`src/rtl/ecc_pkg.sv`:
```
// ecc_pkg
//   Shared definitions for the ECC correction pipeline: codeword mode
//   encoding, error-class enum, parity-bit positions and the parity-check
//   (H) column tables for the 8-bit and 16-bit SEC-DED codes.
//
//   H1 (8-bit): column per codeword bit, bit7..bit0.
//   H2 (16-bit): check bits sit at bits 3..0 (one-hot columns), the overall
//   parity bit at bit 4 (column 0), and data bits 15..5 take the remaining
//   weight>=2 columns in descending order. This matches the upstream
//   syndrome stage.
package ecc_pkg;

  // Codeword_Width encoding: 0 selects 8-bit mode, anything else 16-bit.
  localparam logic [1:0] MODE_8 = 2'd0;

  localparam int CW_W8  = 8;
  localparam int CW_W16 = 16;

  // Overall-parity bit position, selected by a zero syndrome with p=1.
  localparam int PAR_POS_8  = 3;
  localparam int PAR_POS_16 = 4;

  typedef enum logic [1:0] {
    NO_ERR = 2'd0,
    SINGLE = 2'd1,
    DOUBLE = 2'd2
  } err_class_e;

  // Element [i] is the H column of codeword bit i.
  localparam logic [7:0][2:0] H1_COLS = {
    3'b111, 3'b110, 3'b101, 3'b011, 3'b000, 3'b100, 3'b010, 3'b001
  };

  localparam logic [15:0][3:0] H2_COLS = {
    4'hF, 4'hE, 4'hD, 4'hC, 4'hB, 4'hA, 4'h9, 4'h7,
    4'h6, 4'h5, 4'h3, 4'h0, 4'h8, 4'h4, 4'h2, 4'h1
  };

  function automatic logic is_mode8(input logic [1:0] mode);
    return (mode == MODE_8);
  endfunction

  function automatic int mode_width(input logic [1:0] mode);
    return is_mode8(mode) ? CW_W8 : CW_W16;
  endfunction

endpackage

```
`src/rtl/ecc_bit_locator.sv`:
```
// ecc_bit_locator
//   Combinational decode of a SEC-DED syndrome into a one-hot flip mask and
//   an error class.
//
// Ports
//   mode       in   2   codeword mode (0 = 8-bit, else 16-bit)
//   column     in   5   syndrome: 8-bit p=[3], s=[2:0]; 16-bit p=[4], s=[3:0]
//   flip_mask  out  16  one-hot bit to invert (all zero when nothing flips)
//   err_class  out  2   NO_ERR / SINGLE / DOUBLE
module ecc_bit_locator
  import ecc_pkg::*;
(
  input  logic [1:0]  mode,
  input  logic [4:0]  column,
  output logic [15:0] flip_mask,
  output err_class_e  err_class
);

  logic        par;
  logic [3:0]  syn;
  logic [15:0] match;

  always_comb begin
    par   = 1'b0;
    syn   = 4'd0;
    match = '0;
    if (is_mode8(mode)) begin
      par = column[3];
      syn = {1'b0, column[2:0]};
      for (int i = 0; i < CW_W8; i++) begin
        if (i != PAR_POS_8 && syn[2:0] == H1_COLS[i]) match[i] = 1'b1;
      end
      if (syn == 4'd0) match[PAR_POS_8] = 1'b1;
    end else begin
      par = column[4];
      syn = column[3:0];
      for (int i = 0; i < CW_W16; i++) begin
        if (i != PAR_POS_16 && syn == H2_COLS[i]) match[i] = 1'b1;
      end
      if (syn == 4'd0) match[PAR_POS_16] = 1'b1;
    end
  end

  // Only an odd overall parity permits a correction; an even parity with a
  // non-zero syndrome, or an odd parity pointing at no column, is a double.
  always_comb begin
    flip_mask = '0;
    err_class = NO_ERR;
    if (par) begin
      if (match != '0) begin
        flip_mask = match;
        err_class = SINGLE;
      end else begin
        err_class = DOUBLE;
      end
    end else if (syn != 4'd0) begin
      err_class = DOUBLE;
    end
  end

endmodule

```
`src/rtl/ecc_correct_pipe.sv`:
```
// ecc_correct_pipe
//   Two-stage valid/ready SEC-DED correction pipeline. Stage 1 registers the
//   received codeword (trimmed to the mode width), mode and syndrome. Stage 2
//   holds the corrected codeword and the error class. One word per cycle
//   sustained; both stages hold while the downstream stalls.
//
// Ports
//   clk            in   1           clock, rising edge
//   rst            in   1           synchronous active-high reset
//   in_valid       in   1           input word valid
//   in_ready       out  1           input accepted this cycle
//   NoisyCodeWord  in   DATA_WIDTH  received codeword (low 8/16 bits used)
//   Codeword_Width in   2           0 = 8-bit, 1..3 = 16-bit
//   column         in   5           syndrome for this codeword
//   out_valid      out  1           corrected result valid
//   out_ready      in   1           downstream accepts result
//   data_out       out  DATA_WIDTH  corrected codeword, zero-extended
//   num_of_errors  out  2           0 none, 1 corrected, 2 uncorrectable
//   corr_cnt       out  16          (ECC_STATS_EN only) corrected-word count
//   uncorr_cnt     out  16          (ECC_STATS_EN only) uncorrectable count
//
// Build option: define ECC_STATS_EN to add the saturating statistics
// counters.
module ecc_correct_pipe
  import ecc_pkg::*;
#(
  parameter int DATA_WIDTH = 32
) (
  input  logic                  clk,
  input  logic                  rst,
  input  logic                  in_valid,
  output logic                  in_ready,
  input  logic [DATA_WIDTH-1:0] NoisyCodeWord,
  input  logic [1:0]            Codeword_Width,
  input  logic [4:0]            column,
  output logic                  out_valid,
  input  logic                  out_ready,
  output logic [DATA_WIDTH-1:0] data_out,
`ifdef ECC_STATS_EN
  output logic [15:0]           corr_cnt,
  output logic [15:0]           uncorr_cnt,
`endif
  output logic [1:0]            num_of_errors
);

  function automatic logic [DATA_WIDTH-1:0] trim_cw(
    input logic [DATA_WIDTH-1:0] cw,
    input logic [1:0]            mode
  );
    logic [DATA_WIDTH-1:0] r;
    r = '0;
    for (int i = 0; i < DATA_WIDTH; i++) begin
      if (i < mode_width(mode)) r[i] = cw[i];
    end
    return r;
  endfunction

`ifdef ECC_STATS_EN
  function automatic logic [15:0] sat_inc(input logic [15:0] v);
    return (v == 16'hFFFF) ? v : v + 16'd1;
  endfunction
`endif

  logic                  vld_p1;
  logic [DATA_WIDTH-1:0] cw_p1;
  logic [1:0]            mode_p1;
  logic [4:0]            col_p1;

  logic                  vld_p2;
  logic [DATA_WIDTH-1:0] data_p2;
  err_class_e            err_p2;

  logic                  adv_p2;
  logic                  accept;
  logic [15:0]           flip_mask;
  err_class_e            err_class;

  // S2 can take a new word when empty or when its word leaves this cycle.
  assign adv_p2   = !vld_p2 || out_ready;
  assign in_ready = !rst && (!vld_p1 || adv_p2);
  assign accept   = in_valid && in_ready;

  // ---- stage 1: input capture ----
  always_ff @(posedge clk) begin
    if (rst) begin
      vld_p1 <= 1'b0;
    end else if (in_ready) begin
      vld_p1 <= in_valid;
    end
  end

  always_ff @(posedge clk) begin
    if (accept) begin
      cw_p1   <= trim_cw(NoisyCodeWord, Codeword_Width);
      mode_p1 <= Codeword_Width;
      col_p1  <= column;
    end
  end

  ecc_bit_locator u_locator (
    .mode      (mode_p1),
    .column    (col_p1),
    .flip_mask (flip_mask),
    .err_class (err_class)
  );

  // ---- stage 2: corrected result ----
  // Output data is cleared by reset so nothing stale is visible afterwards.
  always_ff @(posedge clk) begin
    if (rst) begin
      vld_p2  <= 1'b0;
      data_p2 <= '0;
      err_p2  <= NO_ERR;
    end else if (adv_p2) begin
      vld_p2 <= vld_p1;
      if (vld_p1) begin
        data_p2 <= cw_p1 ^ DATA_WIDTH'(flip_mask);
        err_p2  <= err_class;
      end
    end
  end

  assign out_valid     = vld_p2;
  assign data_out      = data_p2;
  assign num_of_errors = err_p2;

`ifdef ECC_STATS_EN
  always_ff @(posedge clk) begin
    if (rst) begin
      corr_cnt   <= 16'd0;
      uncorr_cnt <= 16'd0;
    end else if (vld_p2 && out_ready) begin
      if (err_p2 == SINGLE) corr_cnt   <= sat_inc(corr_cnt);
      if (err_p2 == DOUBLE) uncorr_cnt <= sat_inc(uncorr_cnt);
    end
  end
`endif

endmodule

```
`config.mk`:
```
export PLATFORM = asap7
export DESIGN_NAME = ecc_correct_pipe
export DESIGN_NICKNAME = d
export VERILOG_FILES = /design/src/rtl/ecc_pkg.sv /design/src/rtl/ecc_bit_locator.sv /design/src/rtl/ecc_correct_pipe.sv
export SDC_FILE = /design/constraint.sdc
export NUM_CORES = 1
export LEC_CHECK = 0
export ABC_CLOCK_PERIOD_IN_PS = 200
export BUFFER_PORTS_ARGS = -buffer_cell BUFx2_ASAP7_75t_R
export CAP_MARGIN = 20
export CORE_UTILIZATION = 50
export CORNER = BC
export CTS_BUF_LIST = BUFx8_ASAP7_75t_R BUFx16f_ASAP7_75t_R
export DETAILED_ROUTE_END_ITERATION = 7
export PLACE_DENSITY = 0.85
export SLEW_MARGIN = 25
export SYNTH_ARGS = -nofsm -noshare
export SYNTH_HDL_FRONTEND = slang
export SYNTH_SLANG_ARGS = --single-unit
export TNS_END_PERCENT = 10
```
`constraint.sdc`:
```
# times in ps, capacitances in fF
create_clock -name clk -period 200 [get_ports clk]
set_input_delay 30 -clock clk [delete_from_list [all_inputs] [get_ports clk]]
set_output_delay 30 -clock clk [all_outputs]
set_load 2 [all_outputs]
```
; Word-level counts from Yosys, hierarchy flattened
; Index checks and enable logic that the tools add are counted.
; Widths: inputs -> output; s select.
[totals]
reg_bits = 75
input_bits = 43
out_inout_bits = 36
[classes]
order_cmp = 32
n_eq_ne = 22
n_mux = 34
bitwise = 1
n_reduce_logical = 14
[ops]
columns = cell, n
row1 = $lt 6x32->1 const A, 15
row2 = $lt 5x32->1 const A, 8
row3 = $lt 4x32->1 const A, 4
row4 = $lt 3x32->1 const A, 2
row5 = $eq 4x4->1 const B, 8
row6 = $lt 1x32->1 const A, 1
row7 = $lt 2x32->1 const A, 1
row8 = $mux 16, 2
row9 = $xor 32x16->32, 1
row10 = $mux 1, 25
row11 = $eq 4x3->1 const B, 4
row12 = $mux 8, 2
row13 = $reduce_bool 16->1, 1
row14 = $eq 3x3->1 const B, 4
row15 = $eq 4x2->1 const B, 2
row16 = $eq 3x2->1 const B, 2
row17 = $mux 2, 3
row18 = $lt 5x5->1 const A, 1
row19 = $mux 5, 1
row20 = $eq 4x1->1 const B, 1
row21 = $logic_not 2->1, 2
row22 = $logic_not 4->1, 1
row23 = $mux 4, 1
row24 = $reduce_bool 4->1, 1
row25 = 6 further kinds, 10

; Longest topological paths before layout
; Gate-level depths: netlist of the first run.
[depth]
ltp_word = 7
depth_mapped = 7
ltp_nobuf = 5

; Hierarchy
; From an unflattened synthesis of the first run, not the netlist that was laid out.
[hier_totals]
cells_unflattened = 275
hier_area_um2 = 33.869
[modules_own_cells]
columns = mod, instances, cells_each, area_per_inst_um2, seq_area_each_um2
row1 = ecc_correct_pipe, 1, 237, 30.006, 12.539
row2 = ecc_bit_locator, 1, 38, 3.864, 0.000

; Worst setup path before layout of the first run
; OpenSTA, ideal clock, no wires.
[synth_timing]
kind = reg-to-reg
from = register mode_p1[0]
to = register data_p2[8], in the netlist data_out[8]
t_arrival_ps = 148.1
required_ps = 186.7
slack_ps = 38.5
path_stages_with_launch = 6
path_buffers = 0
period_less_slack_ps = 161.5
cell_sequence = DFFHQNx1 -> NAND2x1 -> AND3x2 -> AND3x1 -> XNOR2x2 -> OAI22x1
[synth_via]
elab_chain_cells = 6
[synth_rtl]
columns = item, line_no
row1 = start: declaration, ecc_correct_pipe.sv:66  ; logic [1:0] mode_p1;
row2 = start signal: assignment, ecc_correct_pipe.sv:95  ; mode_p1 <= Codeword_Width;
row3 = $logic_not 2->1 *, ecc_pkg.sv:40  ; return (mode == MODE_8);
row4 = $mux 8, ecc_bit_locator.sv:27  ; if (is_mode8(mode)) begin
row5 = $reduce_bool 16->1, ecc_bit_locator.sv:50  ; if (match != '0) begin
row6 = $mux 16, ecc_bit_locator.sv:50
row7 = $mux 16 *, ecc_bit_locator.sv:49  ; if (par) begin
row8 = $xor 32x16->32 *, ecc_correct_pipe.sv:117  ; data_p2 <= cw_p1 ^ DATA_WIDTH'(flip_mask);
row9 = end signal: assignment, ecc_correct_pipe.sv:117
row10 = end: declaration, ecc_correct_pipe.sv:70  ; logic [DATA_WIDTH-1:0] data_p2;
; Every way passes the cells marked *; elsewhere a longest branch is shown, timed or not.
; A chain may end at the register's enable or synchronous reset.

; Final worst setup path of the first run
[layout_timing]
from = register col_p1[0]
to = register data_p2[4], in the netlist data_out[4]
[layout_via]
elab_chain_cells = 7
[layout_rtl]
columns = item, line_no
row1 = start: declaration, ecc_correct_pipe.sv:67  ; logic [4:0] col_p1;
row2 = start signal: assignment, ecc_correct_pipe.sv:96  ; col_p1 <= column;
row3 = $eq 4x1->1 (tied with other cells), ecc_bit_locator.sv:38  ; if (i != PAR_POS_16 && syn == H2_COLS[i]) match[i] = 1'b1;
row4 = $mux 1 (on tied branches), --
row5 = $mux 8, ecc_bit_locator.sv:27
row6 = $reduce_bool 16->1, ecc_bit_locator.sv:50
row7 = $mux 16 *, ecc_bit_locator.sv:50
row8 = $mux 16 *, ecc_bit_locator.sv:49
row9 = $xor 32x16->32 *, ecc_correct_pipe.sv:117
; Marks and branches as above.

==> metrics.md, run 1 <==
| Metric | Value |
|---|---|
| Diode count | 0 |
| Mapped Area | 30.71 sq um |
| Sequential element share of the synthesized area | 0.4084 |
| Pre-CTS setup slack | a little over 30 ps |
| Worst-margin pin slew | 89.10 ps |
| Iter 0 DRT Violations | 60 |
| Pins Over Slew Limit | 0 |
| HPWL Detailed | 393.2 microns |
| Setup TNS Final | 0 ps |
| Routed len/inst | 1.473 microns |
| Total global routing track utilization | 0.06422 |
| Crit path required time | 223 ps |
| Floorplan row count | 28 |
| Synthesized netlist cell count | 231 |
| CTS tree | built |
| Cell at the root of the clock tree | BUFx8 |
| Cell leakage power | 21.21 nW |
| Number of sinks on the clock net | 43 |
| Via-per-instance ratio | 5.895 |
| Port Buf Inserts | 46 |
| Starting density of the core | 0.5223 |
| Relative slew margins | 0.7216 |
| First-pass detailed-route iteration total | 2 |
| Share of layout cells above drive strength 1 | 0.3705 |
| Category of the worst setup path launch point | flip-flop |
| Via count of the first global-routing pass | 1930 |
| Unrepaired setup endpoints after global routing | no |
| Switching pwr | around 0.23 mW |
| Seq pwr share | 0.471 |
| Number of warnings issued by yosys | 1 |
| Inserted Clock Buffers | 5 |
| Fmax achieved | between 5 and 6 GHz |
| Hold-fix buffers, CTS | 0 |
| Count leader, synth | DFFHQNx1 |
| Final-report hold violation count | 0 |
| Switching share of power | 0.2663 |
| Post-route DRC | 0 |
| Die Area | 96.75 sq um |
| Synth-to-layout area growth | 15.81% |
| Setup violators final | 0 |
| Crit share post-route | 0.8759 |
| Cell internal power dissipation | 0.6296 mW |
| Dominant synthesized flop cell | DFFHQNx1 |
| Max-cap violation count | 0 |
| Maximum ir drop on the vdd rail | 5.650 mV |
| Final cell count without fillers | 334 |
| Largest fanout of any net on the critical path | 8 |
| Cell Count Post-Placement | 326 |
| Placeable core area | slightly below 60 sq um |
| Maximum number of pins on one net before global-route repair | 20 |
| Final #Nets | 320 |
| Total length of routed wires | 492 microns |
| Post-synthesis register bit count | 43 |
| Clock H-tree levels | 2 |
| Distinct cell type count after synthesis | 30 |
| Io pins | 79 |
| Synth async-reset ratio | 0 |
| Post-CTS Setup Inserts | 0 |
| Area after detailed placement | 34.29 sq um |
| Commonest cells in the synthesized netlist | 43 x DFFHQNx1, 33 x INVx1, 17 x BUFx2 |
| Via count of the routed design | 1969 |
| Outcome | finished, final reports clean |
| Avg Inst Size Synth | 0.1329 sq um |
| Deepest clock path buffer count | 2 |
| Clock latency at the later pin of the worst-skew pair | 37 ps |
| Arrival time at the worst endpoint | a little under 200 ps |
| Global route total overflow | 0 |
| Routed Antenna Nets | 0 |
| Routability congestion estimate from global placement | 0.5015 |
| Post-route design area | 35.56 sq um |
| Endpoint kind of the worst setup timing path | flip-flop |
| Core occupancy in the finished layout | 0.6049 |
| Clock network fraction of total power | 0.310 |
| Global-route wire length before repair | 804 microns |
| Top area cells in the synthesized netlist | DFFHQNx1 41%, OAI22x1 7.6%, INVx1 4.7% |
| Yosys top cell by area | DFFHQNx1 |
| Tmin final | between 150 and 200 ps |
| Area fraction of the dominant cell type after synthesis | 0.4084 |
| WS Path Type | reg -> reg |
| Combinational share of power | 0.219 |
| Die W | a little under 10 microns |
| Skew final | 2.339 ps |
| Number of fillers in the final layout | about 340 |
| Worst hold path type | in -> reg |
| Smallest setup slack after layout | 24.81 ps |
| Power Dens Cells | 24130 mW/mm^2 |
| Clock transition time at the flip-flop clock pins of the worst setup and hold paths | 14 ps |
| CTS-repair resized insts | 0 |
| Die boundary height | 9.836 microns |
==> critical path, cell delays in order, from the launching register on <==
cell and delay, ps:
DFFHQNx1 53, INVx1 29, AND3x1 22, AO32x1 27, XOR2x1 19, OAI22x1 11
==> placed cells by master, fill, tap and decap left out, types with 3 or more instances in the layout <==
master and n:
AND2x2 13, AND3x1 16, AO21x1 15, AO21x2 10, AO32x1 4, BUFx2 46, BUFx3 3, BUFx8 7
DFFHQNx1 43, INVx1 34, NAND2x1 3, NOR2x1 15, OA211x2 5, OA21x2 3, OAI22x1 16, OR2x2 3
TIELOx1 16, XNOR2x2 6, XOR2x1 6
==> power by group through the flow <==
stage / logic [mW] / registers (mW) / clock network, mW
2_1_floorplan: 0.167 / 0.411 / 0
3_3_place_gp: 0.185 / 0.413 / 0
3_5_place_dp: 0.187 / 0.414 / 0
4_1_cts: 0.188 / 0.404 / 0.267
5_1_grt: 0.196 / 0.406 / 0.277
6_report: 0.188 / 0.404 / 0.266
==> layer usage <==
| layer | part of all wire | vias to the layer above | wire length [microns] | track usage |
|---|---|---|---|---|
| M7 | 0 | - | 0 | 0 |
| M3 | 0.48 | 120 | 234 | 0.1256 |
| M2 | 0.36 | 1008 | 176 | 0.1260 |
| M4 | 0.087 | 40 | 43 | 0.02788 |
| M6 | 0 | 0 | 0 | 0 |
| M5 | 0.075 | 0 | 37 | 0.03599 |
| M1 | - | 801 | - | - |
==> sequential cells by signal (all words and copies together), names as in the netlist <==
name,cells
mode_p1,2
data_out,16
col_p1,5
out_valid,1
num_of_errors,2
vld_p1,1
cw_p1,16
==> final cells by class <==
cell class	instances	area, sq um	share of cell area
Clock buffer	7	1.225	0.03444
Tap cell	56	1.633	0.04592
Clock inverter	1	0.04374	0.001230
Inverter	34	1.545	0.04346
Tie cell	16	0.6998	0.01968
Timing Repair Buffer	49	3.616	0.1017
Multi-Input combinational cell	128	14.26	0.4010
Sequential cell	43	12.54	0.3526
==> kinds of logic (layout without fill, tap and decap cells) <==
logic type      after synthesis  count (layout)  synth area share
compound gates               56              56            0.2113
xor+xnor                     16              16           0.08737
buf+inv                      59              91            0.1258
flops                        43              43            0.4084
other cells                   1              16          0.001425
simple gates                 56              56            0.1657
==> worst paths after layout <==
| kind | from | endpoint | slack, ps | cells after the start |
|---|---|---|---|---|
| setup / recovery | col_p1[0] | data_out[4] | 25 | 5 |
| hold / removal | NoisyCodeWord[3] | cw_p1[3] | 5 | 2 |
| setup reg to reg | col_p1[0] | data_out[4] | 25 | 5 |
| hold reg to reg | data_out[12] | data_out[12] | 36 | 1 |
==> stage by stage <==
| stage | hold slack [ps] | power [mW] |
|---|---|---|
| detailed placement | 35.47 | 0.6011 |
| floorplan | 33.58 | 0.5781 |
| global route | 5.482 | 0.8791 |
| global placement | 35.28 | 0.5980 |
| finish | 5.325 | 0.8582 |
| CTS | 5.957 | 0.8595 |
Note: power is estimated with default switching activity, not from simulation.
==> inputs of run 2 (changes only) <==
- CORE_ASPECT_RATIO: unset -> 1.4
==> run 2 against run 1 <==
  * Routed wire length increased by 3.3%
  * Combinational power about the same
  * Worst setup slack improved by 2.8 ps
  * Clock-buffer cell count unchanged
  * Global-route usage increased by 0.35 points
  * Via count decreased by 0.66%
  * Sequential cell count unchanged
  * First-iteration DRC count decreased by 70%
  * Final cell count increased by 3.6%
  * Die area increased by 0.47%
  * Sequential share of layout area decreased by 0.40 points
==> metrics.md, run 2 (same netlist as run 1, synthesis figures left out) <==
| Metric | Value |
|---|---|
| Max-cap violation count | 0 (unchanged) |
| Global route total overflow | 0 (unchanged) |
| Cell at the root of the clock tree | BUFx8 (unchanged) |
| Worst reg2reg endpoint | data_out[8] (was data_out[4]) |
| Cell internal power dissipation | 0.6309 mW (was 0.6296 mW) |
| Tmin final | 172.4 ps (was 175.2 ps) |
| Most frequent cells in the layout | 46 x BUFx2, 43 x DFFHQNx1, 34 x INVx1 (unchanged) |
| Starting density of the core | 0.5077 (was 0.5223) |
| Floorplan row count | 34 (was 28) |
| Routability congestion estimate from global placement | 0.5351 (was 0.5015) |
| HPWL Detailed | 401.9 microns (was 393.2 microns) |
| Launch point of the worst reg-to-reg path | mode_p1[0] (was col_p1[0]) |
| Clock network fraction of total power | 0.309 (was 0.310) |
| Via-per-instance ratio | 5.653 (was 5.895) |
| Top Family by Delay on Critical Path | simple AND/OR/NAND/NOR gates (was flip-flops) |
| Unrepaired setup endpoints after global routing | no (unchanged) |
| Global-route wire length before repair | 859 microns (was 804 microns) |
| Number of sinks on the clock net | 43 (unchanged) |
| Final-report hold violation count | 0 (unchanged) |
| Port Buf Inserts | 46 (unchanged) |
| Switching pwr | 0.2280 mW (was 0.2286 mW) |
| Start point of the worst min-delay path | NoisyCodeWord[3] (unchanged) |
| Cell-by-cell trace of the critical path | NAND2x1, AND3x2, AND3x1, XNOR2x2, OAI22x1 (was INVx1, AND3x1, AO32x1, XOR2x1, OAI22x1) |
| Clock H-tree levels | 2 (unchanged) |
| Routed Antenna Nets | 0 (unchanged) |
| Die Area | 97.20 sq um (was 96.75 sq um) |
| Deepest clock path buffer count | 2 (unchanged) |
| Worst-margin pin slew | 87.71 ps (was 89.10 ps) |
| Count of cells along the worst hold path | 2 (unchanged) |
| Combinational share of power | 0.222 (was 0.219) |
| Io pins | 79 (unchanged) |
| Diode count | 0 (unchanged) |
| Post-route DRC | 0 (unchanged) |
| Maximum number of pins on one net before global-route repair | 21 (was 20) |
| Routed len/inst | 1.468 microns (was 1.473 microns) |
| Most common cell after layout, fill and taps aside | BUFx2 (unchanged) |
| Power Dens Cells | 23880 mW/mm^2 (was 24130 mW/mm^2) |
| Number of fillers in the final layout | 324 (was 344) |
| Maximum ir drop on the vdd rail | 6.043 mV (was 5.650 mV) |
| Arrival time at the worst endpoint | 196 ps (was 198 ps) |
| Seq pwr share | 0.469 (was 0.471) |
| Setup TNS Final | 0 ps (unchanged) |
| Register-to-register setup slack | 28 ps (was 25 ps) |
| Total global routing track utilization | 0.06770 (was 0.06422) |
| CTS-repair resized insts | 0 (unchanged) |
| Synth-to-layout area growth | 17.14% (was 15.81%) |
| WS Path Type | reg -> reg (unchanged) |
| Inserted Clock Buffers | 5 (unchanged) |
| Switching share of power | 0.2654 (was 0.2663) |
| Via count of the routed design | 1956 (was 1969) |
| First-pass detailed-route iteration total | 2 (unchanged) |
| Category of the worst setup path launch point | flip-flop (unchanged) |
| Critical-path cell with the highest stage delay | DFFHQNx1 (unchanged) |
| Final #Nets | 320 (unchanged) |
| Post-CTS Setup Inserts | 0 (unchanged) |
| Worst hold slack | 7.149 ps (was 5.325 ps) |
| CTS tree | built (unchanged) |
| Pins Over Slew Limit | 0 (unchanged) |
| Cell leakage power | 21.29 nW (was 21.21 nW) |
| Largest fanout of any net on the critical path | 8 (unchanged) |
| Crit share post-route | 0.8620 (was 0.8759) |
| Relative slew margins | 0.7259 (was 0.7216) |
| Fmax achieved | 5.801 GHz (was 5.708 GHz) |
| Share of layout cells above drive strength 1 | 0.3705 (unchanged) |
| Iter 0 DRT Violations | 18 (was 60) |
| Hold-fix buffers, CTS | 0 (unchanged) |
| Delay of the slowest cell on the worst path | 49 ps (was 53 ps) |
| Hold-critical path endpoint | cw_p1[3] (unchanged) |
| Worst Reg2Reg Path Length in Cells | 5 (unchanged) |
| Die boundary height | 11.27 microns (was 9.836 microns) |
| Total buffers and inverters traversed by the critical path | 0 (was 1) |
| Skew final | 1.882 ps (was 2.339 ps) |
| Via count of the first global-routing pass | 2047 (was 1930) |
| Die W | 8.623 microns (was 9.836 microns) |
| Clock transition time at the flip-flop clock pins of the worst setup and hold paths | 12 ps (was 14 ps) |
| Placeable core area | 60.48 sq um (was 58.79 sq um) |
| Total length of routed wires | 508 microns (was 492 microns) |
| Clock latency at the later pin of the worst-skew pair | 36 ps (was 37 ps) |
| Crit path required time | 223 ps (about the same) |
| Outcome | finished, final reports clean (unchanged) |
| Setup violators final | 0 (unchanged) |
| Worst hold path type | in -> reg (unchanged) |
| Endpoint kind of the worst setup timing path | flip-flop (unchanged) |
-- run 2: changes by cell type in the layout (fill, tap and decap cells not counted) --
cell    before  now
BUFx6f       0    1
BUFx3        3    2
-- run 2: metrics by stage --
stage / util / power [mW] / instance area [sq um] / worst slack [ps] / cells
after global placement: 0.5738 / 0.5996 / 34.70 / 30.94 / 338
after global routing: 0.5947 / 0.8804 / 35.97 / 22.48 / 346
after floorplan: - / 0.5781 / 31.36 / 38.54 / 246
after CTS: 0.5947 / 0.8614 / 35.97 / 28.05 / 346
after detailed placement: 0.5738 / 0.6023 / 34.70 / 28.67 / 338
final: 0.5947 / 0.8590 / 35.97 / 27.61 / 346
-- run 2: worst reg2reg max path: cells and delay by family (launching register included) --
| kind | cells | stage delay (ps) |
|---|---|---|
| AOI/OAI and AO/OA | 1 | 10 |
| xor gates and xnor gates | 1 | 26 |
| DFF | 1 | 49 |
| and+or+nand+nor | 3 | 74 |
-- run 2: per-layer routing --
layer / wire (microns) / global-route usage / up-vias
M1: - / - / 803
M2: 166 / 0.1223 / 1003
M3: 262 / 0.1502 / 107
M4: 40 / 0.02461 / 43
M5: 38 / 0.03250 / 0
M6: 0 / 0 / 0
M7: 0 / 0 / -
-- run 2: layout make-up --
cell class | instances | area (sq um) | area share
clock buffer | 7 | 1.225 | 0.03405
clock inverter | 1 | 0.04374 | 0.001216
inverter | 34 | 1.545 | 0.04297
multi-input combinational | 128 | 14.26 | 0.3964
sequential | 43 | 12.54 | 0.3486
tap | 68 | 1.983 | 0.05513
tie | 16 | 0.6998 | 0.01946
timing repair buffer | 49 | 3.674 | 0.1021
-- run 2: power groups by stage --
stage	clock network, mW	logic (mW)	registers (mW)
after floorplan	0	0.167	0.411
after global placement	0	0.188	0.412
after detailed placement	0	0.190	0.412
after CTS	0.267	0.191	0.403
after global routing	0.276	0.199	0.405
final	0.265	0.191	0.403
-- run 2: worst max path at each step --
stage                     from     endpoint  slack (ps)  cells after the start
finish              mode_p1[0]  data_out[8]          28                      5
global route        mode_p1[0]  data_out[8]          22                      5
CTS                 mode_p1[0]  data_out[8]          28                      5
detailed placement         rst     cw_p1[3]          29                      6
global placement           rst     cw_p1[5]          31                      6
floorplan           mode_p1[0]  data_out[8]          39                      5
